**src/rtl/hdr_pkg.sv**
```systemverilog
// Shared types and sizes for the comp_unit header read path.
package hdr_pkg;

  localparam int unsigned HDR_AW    = 4;
  localparam int unsigned HDR_DW    = 32;
  localparam int unsigned HDR_DEPTH = 1 << HDR_AW;

  typedef enum logic [1:0] {
    ST_IDLE   = 2'd0,
    ST_STREAM = 2'd1,
    ST_FLUSH  = 2'd2
  } hdr_state_e;

endpackage

```
**src/rtl/hdr_out_stage.sv**
```systemverilog
// Single-entry registered output stage with valid/ready handshake and last flag.
module hdr_out_stage #(
  parameter int unsigned DW = 32
) (
  input  logic          clk,
  input  logic          rst_n,
  input  logic          in_valid,
  output logic          in_ready_c,
  input  logic [DW-1:0] in_data,
  input  logic          in_last,
  output logic [DW-1:0] m_data,
  output logic          m_valid,
  input  logic          m_ready,
  output logic          m_last
);

  logic [DW-1:0] data_q, data_d;
  logic          valid_q, valid_d;
  logic          last_q, last_d;
  logic          load;

  // The slot is free when empty or when its word leaves this cycle.
  assign in_ready_c = !valid_q || m_ready;
  assign load       = in_valid && in_ready_c;

  always_comb begin
    data_d  = data_q;
    valid_d = valid_q;
    last_d  = last_q;
    if (load) begin
      data_d  = in_data;
      valid_d = 1'b1;
      last_d  = in_last;
    end else if (valid_q && m_ready) begin
      valid_d = 1'b0;
      last_d  = 1'b0;
    end
  end

  always_ff @(posedge clk or negedge rst_n) begin
    if (!rst_n) begin
      data_q  <= '0;
      valid_q <= 1'b0;
      last_q  <= 1'b0;
    end else begin
      data_q  <= data_d;
      valid_q <= valid_d;
      last_q  <= last_d;
    end
  end

  assign m_data  = data_q;
  assign m_valid = valid_q;
  assign m_last  = last_q;

endmodule

```
**src/rtl/hdr_reader.sv**
```systemverilog
// Header RAM read controller: walks the RAM from a descriptor and streams words out.
// Build option HDR_BSWAP_EN byte-reverses each streamed word for big-endian headers.
module hdr_reader
  import hdr_pkg::*;
#(
  parameter int unsigned AW = HDR_AW,
  parameter int unsigned DW = HDR_DW
) (
  input  logic          clk,
  input  logic          rst_n,
  input  logic          hdr_valid,
  output logic          hdr_ready,
  input  logic [AW-1:0] hdr_start,
  input  logic [AW:0]   hdr_len,
  output logic [AW-1:0] ram_addr,
  input  logic [DW-1:0] ram_data,
  output logic [DW-1:0] m_data,
  output logic          m_valid,
  input  logic          m_ready,
  output logic          m_last,
  output logic          hdr_done,
  output logic          len_err
);

  localparam logic [AW:0] MAX_LEN = (AW+1)'(2**AW);
  localparam logic [AW:0] ONE_LEN = (AW+1)'(1);

  hdr_state_e    state_q, state_d;
  logic [AW-1:0] rd_ptr_q, rd_ptr_d;
  logic [AW:0]   remain_q, remain_d;
  logic          hdr_ready_q, hdr_ready_d;
  logic          hdr_done_q, hdr_done_d;
  logic          len_err_q, len_err_d;

  logic          os_valid;
  logic          os_ready_c;
  logic          os_last;
  logic [DW-1:0] os_data;

`ifdef HDR_BSWAP_EN
  always_comb begin
    os_data = '0;
    for (int b = 0; b < int'(DW / 8); b++) begin
      os_data[8*b +: 8] = ram_data[DW-8-8*b +: 8];
    end
  end
`else
  assign os_data = ram_data;
`endif

  always_comb begin
    state_d     = state_q;
    rd_ptr_d    = rd_ptr_q;
    remain_d    = remain_q;
    hdr_ready_d = hdr_ready_q;
    hdr_done_d  = 1'b0;
    len_err_d   = 1'b0;
    os_valid    = 1'b0;
    os_last     = 1'b0;
    case (state_q)
      ST_IDLE: begin
        hdr_ready_d = 1'b1;
        if (hdr_valid && hdr_ready_q) begin
          if (hdr_len == '0) begin
            len_err_d = 1'b1;
          end else begin
            rd_ptr_d    = hdr_start;
            hdr_ready_d = 1'b0;
            state_d     = ST_STREAM;
            if (hdr_len > MAX_LEN) begin
              len_err_d = 1'b1;
              remain_d  = MAX_LEN;
            end else begin
              remain_d  = hdr_len;
            end
          end
        end
      end
      ST_STREAM: begin
        hdr_ready_d = 1'b0;
        os_valid    = (remain_q != '0);
        os_last     = (remain_q == ONE_LEN);
        if (os_valid && os_ready_c) begin
          rd_ptr_d = rd_ptr_q + AW'(1);
          remain_d = remain_q - ONE_LEN;
          if (os_last) state_d = ST_FLUSH;
        end
      end
      ST_FLUSH: begin
        // Ready returns only after the done pulse, so done never overlaps an accept.
        hdr_ready_d = 1'b0;
        if (m_valid && m_ready) begin
          hdr_done_d = 1'b1;
          state_d    = ST_IDLE;
        end
      end
      default: begin
        state_d     = ST_IDLE;
        hdr_ready_d = 1'b0;
      end
    endcase
  end

  always_ff @(posedge clk or negedge rst_n) begin
    if (!rst_n) begin
      state_q     <= ST_IDLE;
      rd_ptr_q    <= '0;
      remain_q    <= '0;
      hdr_ready_q <= 1'b0;
      hdr_done_q  <= 1'b0;
      len_err_q   <= 1'b0;
    end else begin
      state_q     <= state_d;
      rd_ptr_q    <= rd_ptr_d;
      remain_q    <= remain_d;
      hdr_ready_q <= hdr_ready_d;
      hdr_done_q  <= hdr_done_d;
      len_err_q   <= len_err_d;
    end
  end

  hdr_out_stage #(.DW(DW)) u_out_stage (
    .clk        (clk),
    .rst_n      (rst_n),
    .in_valid   (os_valid),
    .in_ready_c (os_ready_c),
    .in_data    (os_data),
    .in_last    (os_last),
    .m_data     (m_data),
    .m_valid    (m_valid),
    .m_ready    (m_ready),
    .m_last     (m_last)
  );

  assign ram_addr  = rd_ptr_q;
  assign hdr_ready = hdr_ready_q;
  assign hdr_done  = hdr_done_q;
  assign len_err   = len_err_q;

endmodule
```
**config.mk**
```make
export PLATFORM = ihp-sg13g2
export DESIGN_NAME = hdr_reader
export DESIGN_NICKNAME = d
export VERILOG_FILES = /design/src/rtl/hdr_pkg.sv /design/src/rtl/hdr_out_stage.sv /design/src/rtl/hdr_reader.sv
export SDC_FILE = /design/constraint.sdc
export NUM_CORES = 1
export LEC_CHECK = 0
export BUFFER_PORTS_ARGS = -buffer_cell sg13g2_buf_2
export CORE_MARGIN = 20
export CORE_UTILIZATION = 50
export DETAILED_ROUTE_END_ITERATION = 7
export MAX_ROUTING_LAYER = Metal4
export PLACE_DENSITY = 0.81
export SLEW_MARGIN = 20
export SYNTH_ARGS = -nofsm -noshare
export SYNTH_HDL_FRONTEND = slang
export SYNTH_HIERARCHICAL = 1
export SYNTH_SLANG_ARGS = --single-unit
export TNS_END_PERCENT = 20
```
**constraint.sdc**
```tcl
create_clock -name clk -period 1.5 [get_ports clk]
set_input_delay 0.375 -clock clk [delete_from_list [all_inputs] [get_ports clk]]
set_output_delay 0.375 -clock clk [all_outputs]
set_load 0.02 [all_outputs]
```
[Word-level counts from Yosys, hierarchy flattened]
Index checks and enable logic that the tools add are counted.
Word-level totals
  register bits: 48
  bits of input ports: 45
  output and inout port bits: 41
  word-level logic and storage cells: 62
Operators by class
  add/subtract/negate cells: 2
  $lt $le $gt $ge: 1
  equality and inequality tests: 8
  mux-type cells: 29
  reductions and logical operators: 13
Operator list (number)
  $mux W5: 4
  $mux W1: 14
  $mux W4: 3
  $mux W2: 5
  $pmux W5 S2: 1
  $ne A2 B2 Y1 const B: 4
  $pmux W4 S2: 1
  $pmux W2 S3: 1
  $eq A5 B1 Y1 const B: 1
  $gt A5 B5 Y1 const B: 1
  $logic_not A5 Y1: 1
  $reduce_and A5 Y1: 1
  $reduce_bool A5 Y1: 1
  $sub A5 B1 Y5 const B: 1
  $add A4 B1 Y4 const B: 1
  $logic_and A1 B1 Y1: 4
  $reduce_and A4 Y1: 1
  $reduce_bool A2 Y1: 2
  $eq A2 B1 Y1 const B: 1
  $eq A2 B2 Y1 const B: 1
  $logic_not A2 Y1: 1
  $ne A2 B1 Y1 const B: 1
  $logic_not A1 Y1: 1
  $logic_or A1 B1 Y1: 1

[Logic depth before layout (Yosys ltp)]
Gate-level depths: netlist of the first run.
  depth in word-level cells: 5
  depth in mapped cells: 7

[Cells and area by module]
Netlist of the first run, hierarchy kept.
Modules (own cells, without submodules)
  hdr_out_stage: instances 1, cells an instance 78, area an instance 2405.9 sq um
  hdr_reader: instances 1, cells an instance 109, area an instance 1592.7 sq um

[Worst setup path after synthesis of the first run]
Ideal clock, no wire load.
  path type: register to register
  from: reg state_q[0]
  to: reg u_out_stage.data_q[0], in the netlist u_out_stage/m_data[0]
  setup time: 0.119 ns
  data arrival time: 1.089 ns
  data required time: 1.381 ns
  slack: 0.292 ns
  cell stages (with the launch flop): 7
  buffers on the path: 2
  clock period less this slack: 1.208 ns
  path through: dfrbpq_1 -> buf_1 -> nand2b_1 -> a21oi_1 -> nand2_2 -> buf_8 -> mux2_1
Between the ends
  longest elaborated chain between the ends: 3
Ends and longest elaborated chain
  start, declared: line hdr_reader.sv:28  | hdr_state_e state_q, state_d;
  start signal, assigned: line hdr_reader.sv:113  | state_q <= state_d;
  $eq A2 B1 Y1: line hdr_reader.sv:60  | case (state_q)
  $mux W1: line hdr_reader.sv:60
  named net os_valid: line hdr_reader.sv:35  | logic os_valid;
  $logic_and A1 B1 Y1: line hdr_out_stage.sv:24  | assign load = in_valid && in_ready_c;
  end signal, assigned: line hdr_out_stage.sv:46  | data_q <= data_d;
  end, declared: line hdr_out_stage.sv:17  | logic [DW-1:0] data_q, data_d;
The timed path passes the listed nets, and every way through them passes these cells.
A chain may end at the register's enable or synchronous reset.

[Worst setup path in the final report of the first run]
  from: reg remain_q[1]
  to: reg u_out_stage.data_q[26], in the netlist u_out_stage/m_data[26]
Between the ends
  longest elaborated chain between the ends: 3
Ends and longest elaborated chain
  start, declared: line hdr_reader.sv:30  | logic [AW:0] remain_q, remain_d;
  start signal, assigned: line hdr_reader.sv:115  | remain_q <= remain_d;
  $reduce_bool A5 Y1: line hdr_reader.sv:81  | os_valid = (remain_q != '0);
  $mux W1: line hdr_reader.sv:60
  named net os_valid: line hdr_reader.sv:35
  $logic_and A1 B1 Y1: line hdr_out_stage.sv:24
The timed path passes the listed nets, and every way through them passes these cells.

==> flow_metrics.py, run 1 <==
metrics = {
    "critical_path": {
        "crit_type": "reg -> reg",
        "rrSetupSlack_ns": 0.29,
        "cp_max_fo": 8,
        "end_kind": "register",
        "crit_chain": "nor4_2, a21oi_1, nand2_2, buf_1, mux2_2",
        "arrival_ns": 1.32,
        "reg2reg_from": "remain_q[1]",
        "cp-start-kind": "register",
        "r2r-end": "u_out_stage/m_data[26]",
        "cp.required_ns": 1.61,
        "cp_slowest_cell": "buf_1",
        "startpoint": "remain_q[1]",
        "endpoint": "u_out_stage/m_data[26]",
        "slowest_delay_ns": 0.23,
        "r2r_cells": 5,
    },
    "sta": {
        "slew_viol_final": 0,
        "finalHoldViolCount": 0,
        "max_freq_mhz": 826,
        "post-route-min-period_ns": 1.21,
        "worst_pin_slew_ns": 0.367,
        "fin_crit_sh": 0.807,
        "rsz0062_at_grt": "false",
        "drv_fanout": 0,
        "maxSlewHeadroom": 0.853,
        "fin_setup_tns_ns": 0,
        "fin_skew_ns": 0.00574,
        "setup_violations": 0,
    },
    "clock_network": {
        "cts_setup_buffers": 0,
        "cts_hold_buf": 0,
        "htreeDepth": 3,
        "cts.sinks": 48,
        "clkTransAtPathRegs_ns": 0.04,
        "clk_latency_ns": 0.23,
        "cts_tree": "done",
        "cts_root_buffer": "buf_4",
        "numCtsBuffers": 9,
        "cts_resized": 0,
        "cts.path.max_buffers": 2,
    },
    "hold_path": {
        "hold_path.class": "reg -> reg",
    },
    "routing": {
        "avgRoutedWirePerCell_um": 27.6,
        "drt-initial-drc-count": 137,
        "first_pass_iters": 4,
        "num_vias": 1766,
        "vias_per_cell": 6.03,
        "wirelength_um": 8070,
        "ant_nets": 0,
        "drc_errors": 0,
    },
    "yosys": {
        "synth_top_area_frac": 0.588,
        "synth_area_um2": 4000,
        "ys_top_cells_by_area": "dfrbpq_1 (59%), mux2_1 (14%), a21oi_1 (3.6%)",
        "yosys_most_used_dff": "dfrbpq_1",
        "yosys_warnings": 4,
        "synth_nets": 232,
        "syn_inst": 187,
        "synth_top_area_cell": "dfrbpq_1",
        "yosysUniqueCellTypes": 29,
        "syn_area_per_cell_um2": 21.4,
        "ys_ff_latch": 48,
        "ys_seq_area_frac": 0.588,
    },
    "floorplanning": {
        "io_pins": 86,
        "rows": 22,
        "start_util": 0.542,
        "die_area_um2": 16800,
        "taps": 0,
        "die_h_um": 129,
        "die_w_um": 129,
        "coreArea_um2": 7380,
    },
    "layout": {
        "drive_gt1_frac": 0.362,
        "fin_cells": 293,
        "final_nets": 340,
        "areaGrowthSynthToFinish_pct": 23.4,
        "diodes": 0,
    },
    "global_routing": {
        "grt.overflow.total": 0,
        "grt_usage": 0.0923,
        "grt_pass1_wl_um": 12100,
        "grt_max_degree": 9,
        "antenna_found_initial": 0,
        "grt_pass1_vias": 1888,
    },
    "placement": {
        "dpl.cell_count": 284,
        "hpwl_um": 6560,
        "portBuffers": 85,
        "place.gp.congestion": 0.633,
    },
    "power": {
        "p_per_area_nw_per_um2": 1010,
        "ir_drop_uv": 5450,
        "leakagePower_uw": 0.186,
    },
    "flow_run": {
        "maxCapViolCount": 0,
    },
    "outcome": {
        "status": "complete, no violations",
    },
}
-- worst min path at each step --
| stage | depth (start not counted) | slack, ns | start | end |
|---|---|---|---|---|
| after floorplan | 2 | 0.30 | remain_q[2] | remain_q[2] |
| after global placement | 1 | 0.31 | u_out_stage/m_valid | u_out_stage/m_last |
| after detailed placement | 1 | 0.31 | u_out_stage/m_data[23] | u_out_stage/m_data[23] |
| after CTS | 1 | 0.32 | u_out_stage/m_data[9] | u_out_stage/m_data[9] |
| after global routing | 2 | 0.32 | ram_data[27] | u_out_stage/m_data[27] |
| final | 1 | 0.32 | u_out_stage/m_data[27] | u_out_stage/m_data[27] |
-- metrics by stage --
stage          setup slack [ns]  total power [uW]   util  hold WS, ns  cell area (um^2)
2_1_floorplan             0.292              3950      -        0.305              4000
3_3_place_gp              0.281              4520  0.650        0.307              4800
3_5_place_dp              0.210              4550  0.650        0.310              4800
4_1_cts                   0.282              5030  0.668        0.323              4930
5_1_grt                   0.157              5240  0.668        0.316              4930
6_report                  0.290              5000  0.668        0.319              4930
-- area by class of cell --
class,instances,area (um^2)
Inverter,10,59.9
Multi-Input combinational cell,121,1470
Sequential cell,48,2350
Clock buffer,9,131
Timing Repair Buffer,105,925
Fill cell,362,2450
-- report_power, final --
part	total [uW]	switching, uW	internal, uW
Clock	473	252	220
Combinational	1750	920	835
Sequential	2770	247	2520
-- cell families (layout without fill, tap and decap cells) --
logic type	count (synthesis)	count (layout)	share of synthesized area
AND/OR/NAND/NOR	48	48	0.116
multiplexers	32	32	0.146
flip-flops	48	48	0.588
AO/OA/AOI/OAI	41	41	0.104
buffers and inverters	18	124	0.0454
-- layer usage --
layer   global-route usage  wire [um]
Metal2               0.160       4040
Metal3               0.110       3900
Metal4            0.000856        135
Metal5                   -          0
-- sequential cells by signal, summed over array words and instances, names as in the netlist --
signal and cells:
len_err 1, hdr_ready 1, hdr_done 1, state_q 2, u_out_stage/m_last 1, u_out_stage/m_valid 1, ram_addr 4, u_out_stage/m_data 32
remain_q 5
-- cell usage in the layout, fill, tap and decap left out --
cell type / n
nand3b_1: 1
inv_1: 9
mux2_2: 2
nand2b_1: 2
nand4_1: 4
a21oi_2: 1
buf_2: 90
nand2_2: 1
a22oi_1: 9
nor4_2: 1
o21ai_1: 10
a21oi_1: 16
mux2_1: 30
a21o_1: 2
buf_4: 9
a221oi_1: 3
or3_1: 2
or2_1: 1
and2_1: 4
nor2b_2: 1
nand2_1: 7
nor3_1: 8
nor2b_1: 8
buf_1: 15
nor2_1: 3
inv_4: 1
dfrbpq_1: 48
and3_1: 3
nand3_1: 2
-- critical path: cells and delay by family, from the launching register on --
kind	cells	cell delay, ns
AO/OA/AOI/OAI	1	0.14
buffers and inverters	1	0.23
flip-flops	1	0.22
multiplexers	1	0.23
AND/OR/NAND/NOR	2	0.27
-- Yosys cell counts (3+ instances only) --
library cell / number
dfrbpq_1: 48
mux2_1: 30
a21oi_1: 16
o21ai_1: 10
a22oi_1: 9
inv_1: 9
nor2b_1: 8
nor3_1: 8
nand2_1: 7
and2_1: 4
nand4_1: 4
a221oi_1: 3
and3_1: 3
buf_1: 3
buf_8: 3
nor2_1: 3
(Power assumes the default switching activity.)
==> inputs of run 2 (changes only) <==
- clock period: 1.5 -> 1.18 ns (I/O delays scaled with it)
==> run 2 against run 1 <==
Effect of this change:
- sequential share of layout area fell by 1.7 points
- routed wire length rose by 3.7%
- flip-flop and latch count did not move
- cell area rose by 3.6%
- first-iteration DRC count fell by 42%
- global-route usage rose by 0.27 points
- critical path depth did not move
- via count rose by 0.96%
- worst hold slack got worse by 0.058 ns
- cell count rose by 3.8%
- highest routed layer unchanged
==> flow_metrics.py, run 2 (synthesis results as in run 1) <==
metrics = {
    "power": {
        "pwr-share-seq": 0.532,
        "p_int_uw": 4710,
        "combinationalPowerShare": 0.379,
        "switching_share": 0.283,
        "ir_drop_uv": 9540,
        "pwr-share-clk": 0.090,
        "power.switching_uw": 1860,
        "leakagePower_uw": 0.176,
        "p_per_area_nw_per_um2": 1280,
    },
    "routing": {
        "drt-initial-drc-count": 79,
        "ant_nets": 0,
        "avgRoutedWirePerCell_um": 27.5,
        "num_vias": 1783,
        "wl_metal2_um": 4440,
        "vias_per_cell": 5.87,
        "wl_metal3_um": 3830,
        "wirelength_um": 8380,
        "first_pass_iters": 4,
        "drc_errors": 0,
        "wl_metal4_um": 105,
    },
    "sta": {
        "fin_crit_sh": 0.954,
        "slew_viol_final": 0,
        "holdWs_ns": 0.260,
        "fin_skew_ns": 0.00263,
        "maxSlewHeadroom": 0.904,
        "worst_pin_slew_ns": 0.241,
        "worst_slack_ns": 0.0544,
        "finalHoldViolCount": 0,
        "setup_violations": 0,
        "fin_setup_tns_ns": 0,
        "max_freq_mhz": 888,
        "post-route-min-period_ns": 1.13,
        "drv_fanout": 0,
    },
    "layout": {
        "fillers": 356,
        "areaGrowthSynthToFinish_pct": 27.8,
        "diodes": 0,
        "final_nets": 351,
        "drive_gt1_frac": 0.368,
        "largest_reg_flops": 32,
        "final_cell_mix": "buf_2 (88), dfrbpq_1 (48), mux2_1 (30)",
        "mostFrequentLayoutCell": "buf_2",
    },
    "clock_network": {
        "numCtsBuffers": 9,
        "cts.path.max_buffers": 2,
        "cts_hold_buf": 0,
        "cts.sinks": 48,
        "cts_tree": "done",
        "clk_latency_ns": 0.22,
        "htreeDepth": 3,
        "cts_root_buffer": "buf_4",
        "clkTransAtPathRegs_ns": 0.04,
    },
    "critical_path": {
        "cp.required_ns": 1.27,
        "arrival_ns": 1.21,
        "crit_type": "reg -> reg",
        "startpoint": "remain_q[2]",
        "slowest_delay_ns": 0.21,
        "path_delay_family": "compound AO/OA/AOI/OAI gates",
        "crit_chain": "nor4_2, buf_1, a21oi_2, a21o_1, a22oi_1",
        "cp_max_fo": 8,
        "end_kind": "register",
        "cp-start-kind": "register",
        "cp_slowest_cell": "dfrbpq_1",
        "critPathBufInv": 1,
        "reg2reg_from": "remain_q[2]",
    },
    "placement": {
        "hpwl_um": 7070,
        "place.gp.congestion": 0.647,
        "dp_slack_ns": 0.0292,
        "portBuffers": 85,
    },
    "hold_path": {
        "min_from": "ram_data[20]",
        "hold_path.class": "in -> reg",
    },
    "floorplanning": {
        "taps": 0,
        "start_util": 0.542,
        "die_w_um": 129,
        "rows": 22,
        "coreArea_um2": 7380,
        "io_pins": 86,
        "die_area_um2": 16800,
        "die_h_um": 129,
    },
    "global_routing": {
        "grt.overflow.total": 0,
        "grt_pass1_vias": 1879,
        "grt_usage": 0.0950,
        "grt_max_degree": 9,
        "grt_pass1_wl_um": 12400,
        "antenna_found_initial": 0,
    },
    "outcome": {
        "status": "complete, no violations",
    },
    "flow_run": {
        "maxCapViolCount": 0,
    },
}
run 2: timing repair:
| action | in CTS | in global routing |
|---|---|---|
| setup endpoints to repair | 0 | 10 |
| gates resized for setup | 0 | 2 |
| setup buffers | 0 | 2 |
run 2: final cells by class:
class                           count  area [um^2]  area share
Sequential cell                    48         2350       0.460
Multi-Input combinational cell    121         1470       0.288
Timing Repair Buffer              116         1100       0.215
Clock buffer                        9          131      0.0256
Inverter                           10         59.9      0.0117
run 2: through the flow:
step	power [uW]	cell area (um^2)	utilization	std cells
after floorplan	5020	4000	-	187
after global placement	5910	4960	0.671	293
after detailed placement	5990	4960	0.671	293
after CTS	6590	5090	0.689	302
after global routing	6890	5110	0.692	304
final	6570	5110	0.692	304
run 2: power by group through the flow:
stage               clock network (uW)  registers, uW  logic [uW]
floorplan                            0           3840        1180
global placement                     0           3480        2440
detailed placement                   0           3530        2470
CTS                                603           3500        2490
global route                       663           3550        2680
finish                             589           3490        2490
run 2: final timing paths:
check	end	slack, ns	cells after the start
worst max-delay path	ram_addr[1]	0.05	5
worst min-delay path	u_out_stage/m_data[20]	0.26	2
max in group asynchronous	ram_addr[1]	0.54	3
worst max register to register	ram_addr[1]	0.05	5
min in group asynchronous	state_q[0]	0.34	1
worst min register to register	u_out_stage/m_last	0.32	1
run 2: routing by layer:
layer,global-route usage,share of wire,vias to the layer above
Metal1,-,-,952
Metal2,0.173,0.53,803
Metal3,0.108,0.46,28
Metal4,0,0.013,0
Metal5,-,0,-
==> inputs of run 3 (changes only) <==
- clock period: 1.18 -> 1.2 ns (I/O delays scaled with it)
==> run 3 against run 2 <==
Effect of this change:
- global-route usage up 0.052 points
- sequential share of layout area up 0.40 points
- critical endpoint is now u_out_stage/m_data[25]
- clock power up 2%
- largest power group unchanged
- routed wire length down 0.59%
==> flow_metrics.py, run 3 (synthesis results as in run 1) <==
metrics = {
    "outcome": {
        "status": "complete, no violations",
    },
    "floorplanning": {
        "rows": 22,
        "taps": 0,
        "die_w_um": 129,
        "start_util": 0.542,
        "die_area_um2": 16800,
        "io_pins": 86,
        "die_h_um": 129,
        "coreArea_um2": 7380,
    },
    "critical_path": {
        "cp.required_ns": 1.31,
        "crit_chain": "nor4_2, a21oi_2, nand2_2, buf_8, buf_1, mux2_2",
        "end_kind": "register",
        "cp_max_fo": 8,
        "slowest_delay_ns": 0.21,
        "cp_slowest_cell": "dfrbpq_1",
        "crit_type": "reg -> reg",
        "path_delay_family": "simple AND/OR/NAND/NOR gates",
        "critPathBufInv": 2,
        "arrival_ns": 1.22,
        "cp-start-kind": "register",
    },
    "routing": {
        "avgRoutedWirePerCell_um": 27.8,
        "ant_nets": 0,
        "first_pass_iters": 4,
        "wirelength_um": 8330,
        "drc_errors": 0,
        "drt-initial-drc-count": 125,
        "vias_per_cell": 5.96,
        "num_vias": 1787,
    },
    "power": {
        "ir_drop_uv": 9090,
        "leakagePower_uw": 0.180,
        "p_per_area_nw_per_um2": 1270,
    },
    "layout": {
        "final_util": 0.686,
        "final_nets": 347,
        "areaGrowthSynthToFinish_pct": 26.7,
        "diodes": 0,
        "final_cell_mix": "buf_2 (88), dfrbpq_1 (48), mux2_1 (30)",
        "drive_gt1_frac": 0.367,
        "mostFrequentLayoutCell": "buf_2",
        "largest_reg_flops": 32,
    },
    "placement": {
        "place.gp.congestion": 0.645,
        "portBuffers": 85,
        "dp_slack_ns": 0.0476,
        "hpwl_um": 6770,
    },
    "sta": {
        "maxSlewHeadroom": 0.887,
        "fin_skew_ns": 0.00205,
        "max_freq_mhz": 904,
        "post-route-min-period_ns": 1.11,
        "setup_violations": 0,
        "fin_crit_sh": 0.922,
        "slew_viol_final": 0,
        "worst_slack_ns": 0.0941,
        "finalHoldViolCount": 0,
        "fin_setup_tns_ns": 0,
        "rsz0062_at_grt": "false",
        "drv_fanout": 0,
        "worst_pin_slew_ns": 0.284,
    },
    "clock_network": {
        "clkTransAtPathRegs_ns": 0.05,
        "cts_root_buffer": "buf_4",
        "clk_latency_ns": 0.23,
        "numCtsBuffers": 9,
        "cts_tree": "done",
        "cts_setup_buffers": 0,
        "cts.sinks": 48,
        "cts.path.max_buffers": 2,
        "htreeDepth": 3,
        "cts_hold_buf": 0,
    },
    "global_routing": {
        "grt_pass1_vias": 1900,
        "antenna_found_initial": 0,
        "grt_max_degree": 9,
        "grt.overflow.total": 0,
        "grt_usage": 0.0955,
        "grt_pass1_wl_um": 12500,
    },
    "flow_run": {
        "maxCapViolCount": 0,
    },
    "hold_path": {
        "hold_path.class": "in -> reg",
    },
}
[run 3: cell count changes in the layout (fill, tap and decap cells not counted), sizes merged]
| cell | change |
|---|---|
| buf | -4 |
[run 3: layout make-up]
class	instances	area, um^2
repair buffers	112	1050
flip-flops and latches	48	2350
inverters	10	59.9
fillers	353	2320
clock buffers	9	131
multi-input cells	121	1470
[run 3: where the power goes]
group / total (uW) / internal [uW] / switching, uW
clock: 602 / 276 / 326
sequential: 3440 / 3150 / 286
combinational: 2400 / 1180 / 1220
[run 3: per-stage QoR]
step                cell area [um^2]  power (uW)  cells  hold WS, ns
floorplan                       4000        4940    187        0.305
global placement                4940        5800    291        0.307
detailed placement              4940        5860    291        0.309
CTS                             5070        6470    300        0.252
global route                    5070        6740    300        0.238
finish                          5070        6440    300        0.263
[run 3: metal layers]
metal   vias to the layer above  global-route usage  wire, um
Metal3                       18               0.115      3940
Metal1                      941                   -         -
Metal2                      828               0.165      4290
Metal5                        -                   -         0
Metal4                        0                   0        97
[run 3: worst reg2reg max path, stage delays in order, from the launching register on]
cell,delay [ns]
dfrbpq_1,0.21
nor4_2,0.19
a21oi_2,0.12
nand2_2,0.08
buf_8,0.10
buf_1,0.11
mux2_2,0.19
[run 3: repair_timing]
item / 4_1_cts / 5_1_grt
hold endpoints to repair: 0 / 0
setup endpoints to repair: 0 / 8
gates resized for setup: 0 / 1
[run 3: final timing paths]
| path | startpoint | end | slack (ns) | depth (start not counted) |
|---|---|---|---|---|
| setup / recovery | remain_q[2] | u_out_stage/m_data[25] | 0.09 | 6 |
| setup reg to reg | remain_q[2] | u_out_stage/m_data[25] | 0.09 | 6 |
| min in group asynchronous | rst_n | u_out_stage/m_data[23] | 0.32 | 1 |
| hold reg to reg | u_out_stage/m_data[20] | u_out_stage/m_data[20] | 0.32 | 1 |
| max in group asynchronous | rst_n | remain_q[4] | 0.54 | 3 |
| hold / removal | ram_data[13] | u_out_stage/m_data[13] | 0.26 | 2 |
